[config.mk]
export PLATFORM = ihp-sg13g2
export DESIGN_NAME = ifetch_unit
export DESIGN_NICKNAME = d
export VERILOG_FILES = /design/src/rtl/ifetch_pkg.sv /design/src/rtl/ifetch_fifo.sv /design/src/rtl/ifetch_unit.sv
export SDC_FILE = /design/constraint.sdc
export NUM_CORES = 1
export LEC_CHECK = 0
export ABC_AREA = 1
export BUFFER_PORTS_ARGS = -buffer_cell sg13g2_buf_2
export CELL_PAD_IN_SITES_DETAIL_PLACEMENT = 1
export CELL_PAD_IN_SITES_GLOBAL_PLACEMENT = 1
export CORE_MARGIN = 24
export CORE_UTILIZATION = 47
export DETAILED_ROUTE_END_ITERATION = 6
export GPL_TIMING_DRIVEN = 0
export PLACE_DENSITY_LB_ADDON = 0.1
export SYNTH_ARGS = -nofsm -noshare
export SYNTH_HDL_FRONTEND = slang
export SYNTH_HIERARCHICAL = 1
export SYNTH_SLANG_ARGS = --single-unit
[constraint.sdc]
create_clock -name clk -period 2.9 [get_ports clk]
set_input_delay 0.58 -clock clk [delete_from_list [all_inputs] [get_ports clk]]
set_output_delay 0.58 -clock clk [all_outputs]
set_load 0.03 [all_outputs]
[src/rtl/ifetch_pkg.sv]
// Shared types for the instruction-fetch stage. IFETCH_MISALIGN_EN adds a misaligned flag to each entry.
package ifetch_pkg;

    localparam int IF_ADDR_W = 32;
    localparam int IF_DATA_W = 32;
    localparam logic [IF_DATA_W-1:0] NOP = 32'h0000_0013;

    typedef enum logic [1:0] {
        IDLE = 2'd0,
        REQ  = 2'd1,
        WAIT = 2'd2
    } ifetch_state_e;

    typedef struct packed {
        logic [IF_ADDR_W-1:0] pc;
        logic [IF_DATA_W-1:0] instr;
`ifdef IFETCH_MISALIGN_EN
        logic                 misaligned;
`endif
    } fetch_entry_t;

    function automatic logic [IF_ADDR_W-1:0] word_addr(input logic [IF_ADDR_W-1:0] pc);
        return {pc[IF_ADDR_W-1:2], 2'b00};
    endfunction

endpackage

[src/rtl/ifetch_fifo.sv]
// Small synchronous FIFO for fetched entries; clear wins over push and pop in the same cycle.
module ifetch_fifo #(
    parameter int WIDTH = 64,
    parameter int DEPTH = 2
) (
    input  logic                     clk,
    input  logic                     rst,
    input  logic                     clear_i,
    input  logic                     push_i,
    input  logic [WIDTH-1:0]         wdata_i,
    input  logic                     pop_i,
    output logic [WIDTH-1:0]         rdata_o,
    output logic                     full_o,
    output logic                     empty_o,
    output logic [$clog2(DEPTH):0]   count_o
);

    localparam int PTR_W = $clog2(DEPTH);
    localparam int CNT_W = $clog2(DEPTH) + 1;

    logic [WIDTH-1:0] mem_q [DEPTH];
    logic [PTR_W-1:0] wr_ptr_q;
    logic [PTR_W-1:0] rd_ptr_q;
    logic [CNT_W-1:0] count_q;
    logic             do_push;
    logic             do_pop;

    assign full_o  = (count_q == CNT_W'(DEPTH));
    assign empty_o = (count_q == '0);
    assign count_o = count_q;
    assign rdata_o = mem_q[rd_ptr_q];

    // A push into a full FIFO is accepted only when the head leaves in the same cycle.
    assign do_pop  = pop_i && !empty_o;
    assign do_push = push_i && (!full_o || do_pop);

    always_ff @(posedge clk or negedge rst) begin
        if (!rst) begin
            wr_ptr_q <= '0;
            rd_ptr_q <= '0;
            count_q  <= '0;
            for (int i = 0; i < DEPTH; i++) begin
                mem_q[i] <= '0;
            end
        end else if (clear_i) begin
            wr_ptr_q <= '0;
            rd_ptr_q <= '0;
            count_q  <= '0;
        end else begin
            if (do_push) begin
                mem_q[wr_ptr_q] <= wdata_i;
                wr_ptr_q        <= wr_ptr_q + 1'b1;
            end
            if (do_pop) begin
                rd_ptr_q <= rd_ptr_q + 1'b1;
            end
            unique case ({do_push, do_pop})
                2'b10:   count_q <= count_q + 1'b1;
                2'b01:   count_q <= count_q - 1'b1;
                default: ;
            endcase
        end
    end

endmodule

[src/rtl/ifetch_unit.sv]
// Instruction fetch: one outstanding memory read, results buffered for decode, flush drops wrong-path work.
// Build option IFETCH_MISALIGN_EN: misaligned PCs bypass memory and are tagged through id_misaligned.
module ifetch_unit
    import ifetch_pkg::*;
#(
    parameter int ADDRESS    = IF_ADDR_W,
    parameter int DATA       = IF_DATA_W,
    parameter int FIFO_DEPTH = 2
) (
    input  logic                         clk,
    input  logic                         rst,
    input  logic [ADDRESS-1:0]           pc_in,
    input  logic                         pc_valid,
    output logic                         pc_ready,
    input  logic                         flush,
    output logic                         imem_req,
    output logic [ADDRESS-1:0]           imem_addr,
    input  logic                         imem_gnt,
    input  logic                         imem_rvalid,
    input  logic [DATA-1:0]              imem_rdata,
    output logic                         id_valid,
    input  logic                         id_ready,
    output logic [DATA-1:0]              id_instr,
    output logic [ADDRESS-1:0]           id_pc,
`ifdef IFETCH_MISALIGN_EN
    output logic                         id_misaligned,
`endif
    output ifetch_state_e                dbg_state,
    output logic [$clog2(FIFO_DEPTH):0]  dbg_fifo_count
);

    // Handshakes: a transfer happens in a cycle where both sides are high
    // (pc_valid/pc_ready, imem_req/imem_gnt, id_valid/id_ready); a requester holds
    // its payload stable until the transfer, and imem_rvalid is a one-cycle data beat.

    ifetch_state_e      state_q, state_d;
    logic [ADDRESS-1:0] req_pc_q, req_pc_d;
    logic               discard_q, discard_d;

    fetch_entry_t push_entry;
    fetch_entry_t head_entry;
    logic         fifo_push;
    logic         fifo_pop;
    logic         fifo_full;
    logic         fifo_empty;

    ifetch_fifo #(
        .WIDTH ($bits(fetch_entry_t)),
        .DEPTH (FIFO_DEPTH)
    ) u_fifo (
        .clk     (clk),
        .rst     (rst),
        .clear_i (flush),
        .push_i  (fifo_push),
        .wdata_i (push_entry),
        .pop_i   (fifo_pop),
        .rdata_o (head_entry),
        .full_o  (fifo_full),
        .empty_o (fifo_empty),
        .count_o (dbg_fifo_count)
    );

    always_ff @(posedge clk or negedge rst) begin
        if (!rst) begin
            state_q   <= IDLE;
            req_pc_q  <= '0;
            discard_q <= 1'b0;
        end else begin
            state_q   <= state_d;
            req_pc_q  <= req_pc_d;
            discard_q <= discard_d;
        end
    end

    // A fetch starts only when its result is guaranteed a FIFO slot.
    always_comb begin
        state_d    = state_q;
        req_pc_d   = req_pc_q;
        discard_d  = discard_q;
        pc_ready   = 1'b0;
        imem_req   = 1'b0;
        fifo_push  = 1'b0;
        push_entry = '0;
        unique case (state_q)
            IDLE: begin
                if (pc_valid && !flush && !fifo_full) begin
`ifdef IFETCH_MISALIGN_EN
                    if (pc_in[1:0] != 2'b00) begin
                        fifo_push             = 1'b1;
                        push_entry.pc         = pc_in;
                        push_entry.instr      = '0;
                        push_entry.misaligned = 1'b1;
                        pc_ready              = 1'b1;
                    end else begin
                        state_d  = REQ;
                        req_pc_d = pc_in;
                    end
`else
                    state_d  = REQ;
                    req_pc_d = pc_in;
`endif
                end
            end
            REQ: begin
                imem_req = 1'b1;
                if (imem_gnt) begin
                    state_d = WAIT;
                    if (flush) begin
                        discard_d = 1'b1;
                    end else begin
                        pc_ready = 1'b1;
                    end
                end else if (flush) begin
                    state_d = IDLE;
                end
            end
            WAIT: begin
                if (flush) begin
                    discard_d = 1'b1;
                end
                if (imem_rvalid) begin
                    state_d          = IDLE;
                    discard_d        = 1'b0;
                    fifo_push        = !discard_q && !flush;
                    push_entry.pc    = req_pc_q;
                    push_entry.instr = imem_rdata;
                end
            end
            default: state_d = IDLE;
        endcase
    end

    assign fifo_pop  = id_valid && id_ready;
    assign imem_addr = word_addr(req_pc_q);
    assign id_valid  = !fifo_empty;
    assign id_instr  = head_entry.instr;
    assign id_pc     = head_entry.pc;
    assign dbg_state = state_q;
`ifdef IFETCH_MISALIGN_EN
    assign id_misaligned = head_entry.misaligned;
`endif

endmodule

Yosys cells after proc, flatten, opt, wreduce, memory -nomap -nowiden
Index checks and enable logic that the tools add are counted.
- add/sub/neg operators: 4
- order comparisons: 3
- eq/ne operators: 9
- multiplexer cells: 29
- bitwise gates (word level): 3
- reduce and logical (&&, ||, !) cells: 22
- operator list (cell ; count):
    two-way mux 64 bit ; 6
    bitwise mux 128 bit ; 1
    demux 64 bit (select 1 bit) ; 1
    two-way mux 1 bit ; 13
    two-way mux 2 bit ; 5
    logical AND 1 bit ; 7
    == test 2 bit, second input constant ; 3
    != test 2 bit, second input constant ; 3
    case mux 2 bit (3 select lines) ; 1
    AND reduction 2 bit ; 3
    nonzero test 2 bit ; 3
    == test 2 x 1 -> 1 bit, second input constant ; 2
    >= comparator 2 bit, second input constant ; 2
    zero test 1 bit ; 4
    zero test 2 bit ; 2
    inverter 1 -> 2 bit ; 2
    case mux 2 bit (2 select lines) ; 1
    != test 3 bit, second input constant ; 1
    AND reduction 3 bit ; 1
    nonzero test 3 bit ; 1
    adder 1 bit, second input constant ; 2
    adder 2 x 1 -> 2 bit, second input constant ; 1
    < comparator 2 x 1 -> 1 bit, second input constant ; 1
    case mux 1 bit (2 select lines) ; 1
    other kinds (3) ; 3
- flip-flop bits (word level): 167
- input bits: 71
- output and inout port bits: 103
- word-level logic and storage cells: 78

Logic depth before layout (Yosys ltp)
- word-level depth: 9
- mapped depth: 13
- mapped depth without buffers: 10

Cells and area by module
The synthesis kept the hierarchy.
- modules (own cells, without submodules) (module ; instances ; cells an instance ; area each (µm²) ; sequential area each (µm²)):
    ifetch_fifo ; 1 ; 584 ; 10833.8 ; 6466.5
    ifetch_unit ; 1 ; 269 ; 3619.7 ; 1714.6

Least setup slack after synthesis
OpenSTA, ideal clock, no wires.
- path type: in2reg
- from: input imem_rvalid
- to: register u_fifo/mem_q[74] (netlist bit)
- setup time: 0.127 ns
- data arrival time: 1.506 ns
- required time: 2.773 ns
- path slack: 1.267 ns
- stages: 10
- path buffers: 4
- cells stage by stage: nor2b_1 inv_1 buf_4 buf_2 nor2_1 nor2b_2 nand2_2 buf_4 buf_4 o21ai_1
- word-level cells in the longest chain between the ends: 4
- elaborated cells between the ends (all ways): 7
- classes of those cells: mux (5); reduce/logical (2)
- RTL lines (element ; RTL line ; source):
    from (decl) ; ifetch_unit.sv:19 ; input logic imem_rvalid,
    two-way mux 1 bit ; ifetch_unit.sv:121 ; if (imem_rvalid) begin
    two-way mux 1 bit ; ifetch_unit.sv:84 ; unique case (state_q)
    net fifo_push ; ifetch_unit.sv:42 ; logic fifo_push;
    logical AND 1 bit ; ifetch_fifo.sv:35 ; assign do_push = push_i && (!full_o || do_pop);
    AND reduction 2 bit (no line) ; - ;
    to (signal, indexed assignment) ; ifetch_fifo.sv:51 ; mem_q[wr_ptr_q] <= wdata_i;
    to (decl) ; ifetch_fifo.sv:21 ; logic [WIDTH-1:0] mem_q [DEPTH];
The timed path passes the listed nets, and every way through them passes these cells.
A chain may end at the register's enable or synchronous reset.

Final worst setup path
- from: register u_fifo.rd_ptr_q
- to: output id_instr[6]
- word-level cells in the longest chain between the ends: 4
- RTL lines (element ; RTL line ; source):
    from (decl) ; ifetch_fifo.sv:23 ; logic [PTR_W-1:0] rd_ptr_q;
    from (signal assigned) ; ifetch_fifo.sv:55 ; rd_ptr_q <= rd_ptr_q + 1'b1;
    inverter 1 -> 2 bit (implied by the code) ; ifetch_fifo.sv:31 ; assign rdata_o = mem_q[rd_ptr_q];
    two-way mux 64 bit (implied by the code) (3 in a row) ; ifetch_fifo.sv:31 ;
    to (decl) ; ifetch_unit.sv:23 ; output logic [DATA-1:0] id_instr,
Every way passes these cells. The select of a mux whose other input is x is not followed.

==> impl_metrics.env <==
export IMPL_worst_pin_slew_ns=0.344
export IMPL_io_buffers=171
export IMPL_antenna_found_initial=0
export IMPL_path_clk_slew_ns=0.03
export IMPL_dr_pass1_iters=4
export IMPL_period_share_pct=79.5
export IMPL_powerDensity_nw_per_um2=375
export IMPL_post_cts_resized=0
export IMPL_cts_hold_buf=0
export IMPL_crit_fanout=8
export IMPL_hold_class="flop to flop"
export IMPL_metal3_length_mm=15.5
export IMPL_dieArea_um2=49900
export IMPL_status="finished with violations"
export IMPL_numClockSinks=167
export IMPL_finalSetupViolations=0
export IMPL_critPathLaunchType="flop"
export IMPL_yosys_warnings=4
export IMPL_htree_levels=5
export IMPL_syn2layout_area_growth_pct=25.6
export IMPL_via_count=6660
export IMPL_violations="max-fanout violations"
export IMPL_die_w_um=223
export IMPL_ys_ff_latch=167
export IMPL_drt_iter0_drc=256
export IMPL_first_global_vias=7322
export IMPL_postPlaceCellArea_um2=16600
export IMPL_synth_area_um2=14500
export IMPL_fillers=1965
export IMPL_hpwlAfterDp_mm=26.9
export IMPL_timing_worst_setup_path_type="flop to primary output"
export IMPL_start_util_pct=48.5
export IMPL_avgSynthCellArea_um2=16.9
export IMPL_taps=0
export IMPL_nNetsFinal=1229
export IMPL_max_freq_mhz=434
export IMPL_wl_metal2_mm=18.9
export IMPL_grt_max_degree=17
export IMPL_cts_setup_buffers=0
export IMPL_slew_violations=0
export IMPL_clk_latency_ns=0.37
export IMPL_synth_cells=853
export IMPL_final_util_pct=60.9
export IMPL_grt_ovfl_total=0
export IMPL_yosysSeqAreaShare_pct=56.6
export IMPL_setup_tns_ns=0
export IMPL_top_layer="Metal4"
export IMPL_wl_per_cell_um=29.9
export IMPL_cts_made_buffers=49
export IMPL_core_um2=29800
export IMPL_cts_tree="done"
export IMPL_max_cap_violations=0
export IMPL_dr_wl_metal4_um=398
export IMPL_synth_distinct_cells=21
export IMPL_skew_ns=0.00610
export IMPL_rsz0062_at_grt="false"
export IMPL_ant_nets=0
export IMPL_drc=0
export IMPL_peakVddDrop_mv=11.9
export IMPL_layout_drive_gt1_share_pct=22.9
export IMPL_drv_fanout=1
export IMPL_hold_violations=0
export IMPL_gp_congestion=0.528
export IMPL_cp_end_kind="primary output"
export IMPL_dp_slack_ns=0.308
export IMPL_grt_use_total_pct=9.07
export IMPL_min_period_ns=2.31
export IMPL_antenna_cells=0
export IMPL_ys_top_cells_by_area="dfrbpq_1 (57%), nand2_1 (10%), o21ai_1 (8.2%)"
export IMPL_rows=45
export IMPL_boundaryPins=174
export IMPL_synth_top_cell_area_share_pct=56.6
export IMPL_setup_slack_ns=0.595
export IMPL_vias_per_cell=5.73
export IMPL_grt_pass1_wl_mm=52.1
export IMPL_leakagePower_nw=733
export IMPL_cts_root_buf="buf_8"
export IMPL_dieHeight_um=223
export IMPL_mostFrequentLayoutCells="nand2_1 (203), buf_2 (183), dfrbpq_1 (167)"
export IMPL_p_total_w=0.00680
export IMPL_required_ns=2.32
export IMPL_wl_mm=34.8
export IMPL_relSlewSlack_pct=86.3
export IMPL_final_common_cell="nand2_1"
export IMPL_arrival_ns=1.73
export IMPL_synth_largest_area_cell="dfrbpq_1"
export IMPL_post_route_cell_area_um2=18100
export IMPL_cts_path_max_buffers=3
==> critical path, stage by stage, from the launching register on <==
cell,delay [ns]
dfrbpq_1,0.18
buf_1,0.12
buf_1,0.26
buf_2,0.17
buf_1,0.27
mux2_1,0.24
buf_2,0.12
==> registers in the layout, summed over array words and instances (netlist names) <==
register	flops
req_pc_q	32
u_fifo/mem_q	128
u_fifo/count_o	2
dbg_state	2
u_fifo/wr_ptr_q	1
u_fifo/rd_ptr_q	1
discard_q	1
==> cell families after synthesis <==
group / synth area share (%)
simple gates: 18.2
flops: 56.6
buf+inv: 8.75
compound gates: 8.29
mux: 8.03
xor+xnor: 0.100
other cells: 0.0502
==> synthesized netlist by cell type, drive strengths merged <==
cell / instances
nand2: 206
dfrbpq: 167
o21ai: 131
buf: 84
inv: 74
nor2b: 69
mux2: 64
nand3: 36
nor2: 12
nor3: 4
nand2b: 2
a21oi: 1
and2: 1
tielo: 1
xor2: 1
==> metal layers <==
metal | track usage (%) | up-vias
Metal4 | 0.0775 | 0
Metal1 | - | 3472
Metal5 | 0 | -
Metal3 | 14.5 | 69
Metal2 | 22.5 | 3119
==> where the power goes <==
group          total (W)  switching [W]  internal [W]
Sequential       0.00349      0.0000927       0.00340
Combinational   0.000908       0.000506      0.000401
Clock            0.00240       0.000759       0.00164
==> final timing paths <==
check / startpoint / end / slack [ns] / cells past startpoint
setup / recovery: u_fifo/rd_ptr_q / id_instr[6] / 0.59 / 6
hold / removal: req_pc_q[1] / req_pc_q[1] / 0.29 / 2
setup reg to reg: dbg_state[1] / u_fifo/mem_q[54] / 0.65 / 15
hold reg to reg: req_pc_q[1] / req_pc_q[1] / 0.29 / 2
max in group asynchronous: rst / u_fifo/mem_q[45] / 1.52 / 5
min in group asynchronous: rst / u_fifo/mem_q[53] / 0.58 / 2
==> cell type report <==
| type | instances | area, um^2 | share of cell area, % |
|---|---|---|---|
| buffer | 84 | 862 | 4.75 |
| clock buffer | 49 | 1500 | 8.29 |
| clock inverter | 7 | 38.1 | 0.210 |
| inverter | 74 | 403 | 2.22 |
| multi-input combinational | 527 | 5000 | 27.6 |
| sequential | 167 | 8180 | 45.1 |
| tie | 2 | 14.5 | 0.0800 |
| timing repair buffer | 253 | 2150 | 11.8 |
==> metrics by stage <==
| stage | std cells | hold WS, ns |
|---|---|---|
| final | 1163 | 0.286 |
| after global routing | 1163 | 0.300 |
| after CTS | 1163 | 0.285 |
| after detailed placement | 1107 | 0.277 |
| after global placement | 1025 | 0.276 |
| after floorplan | 854 | 0.263 |
Power figures use the tool's default switching activity.
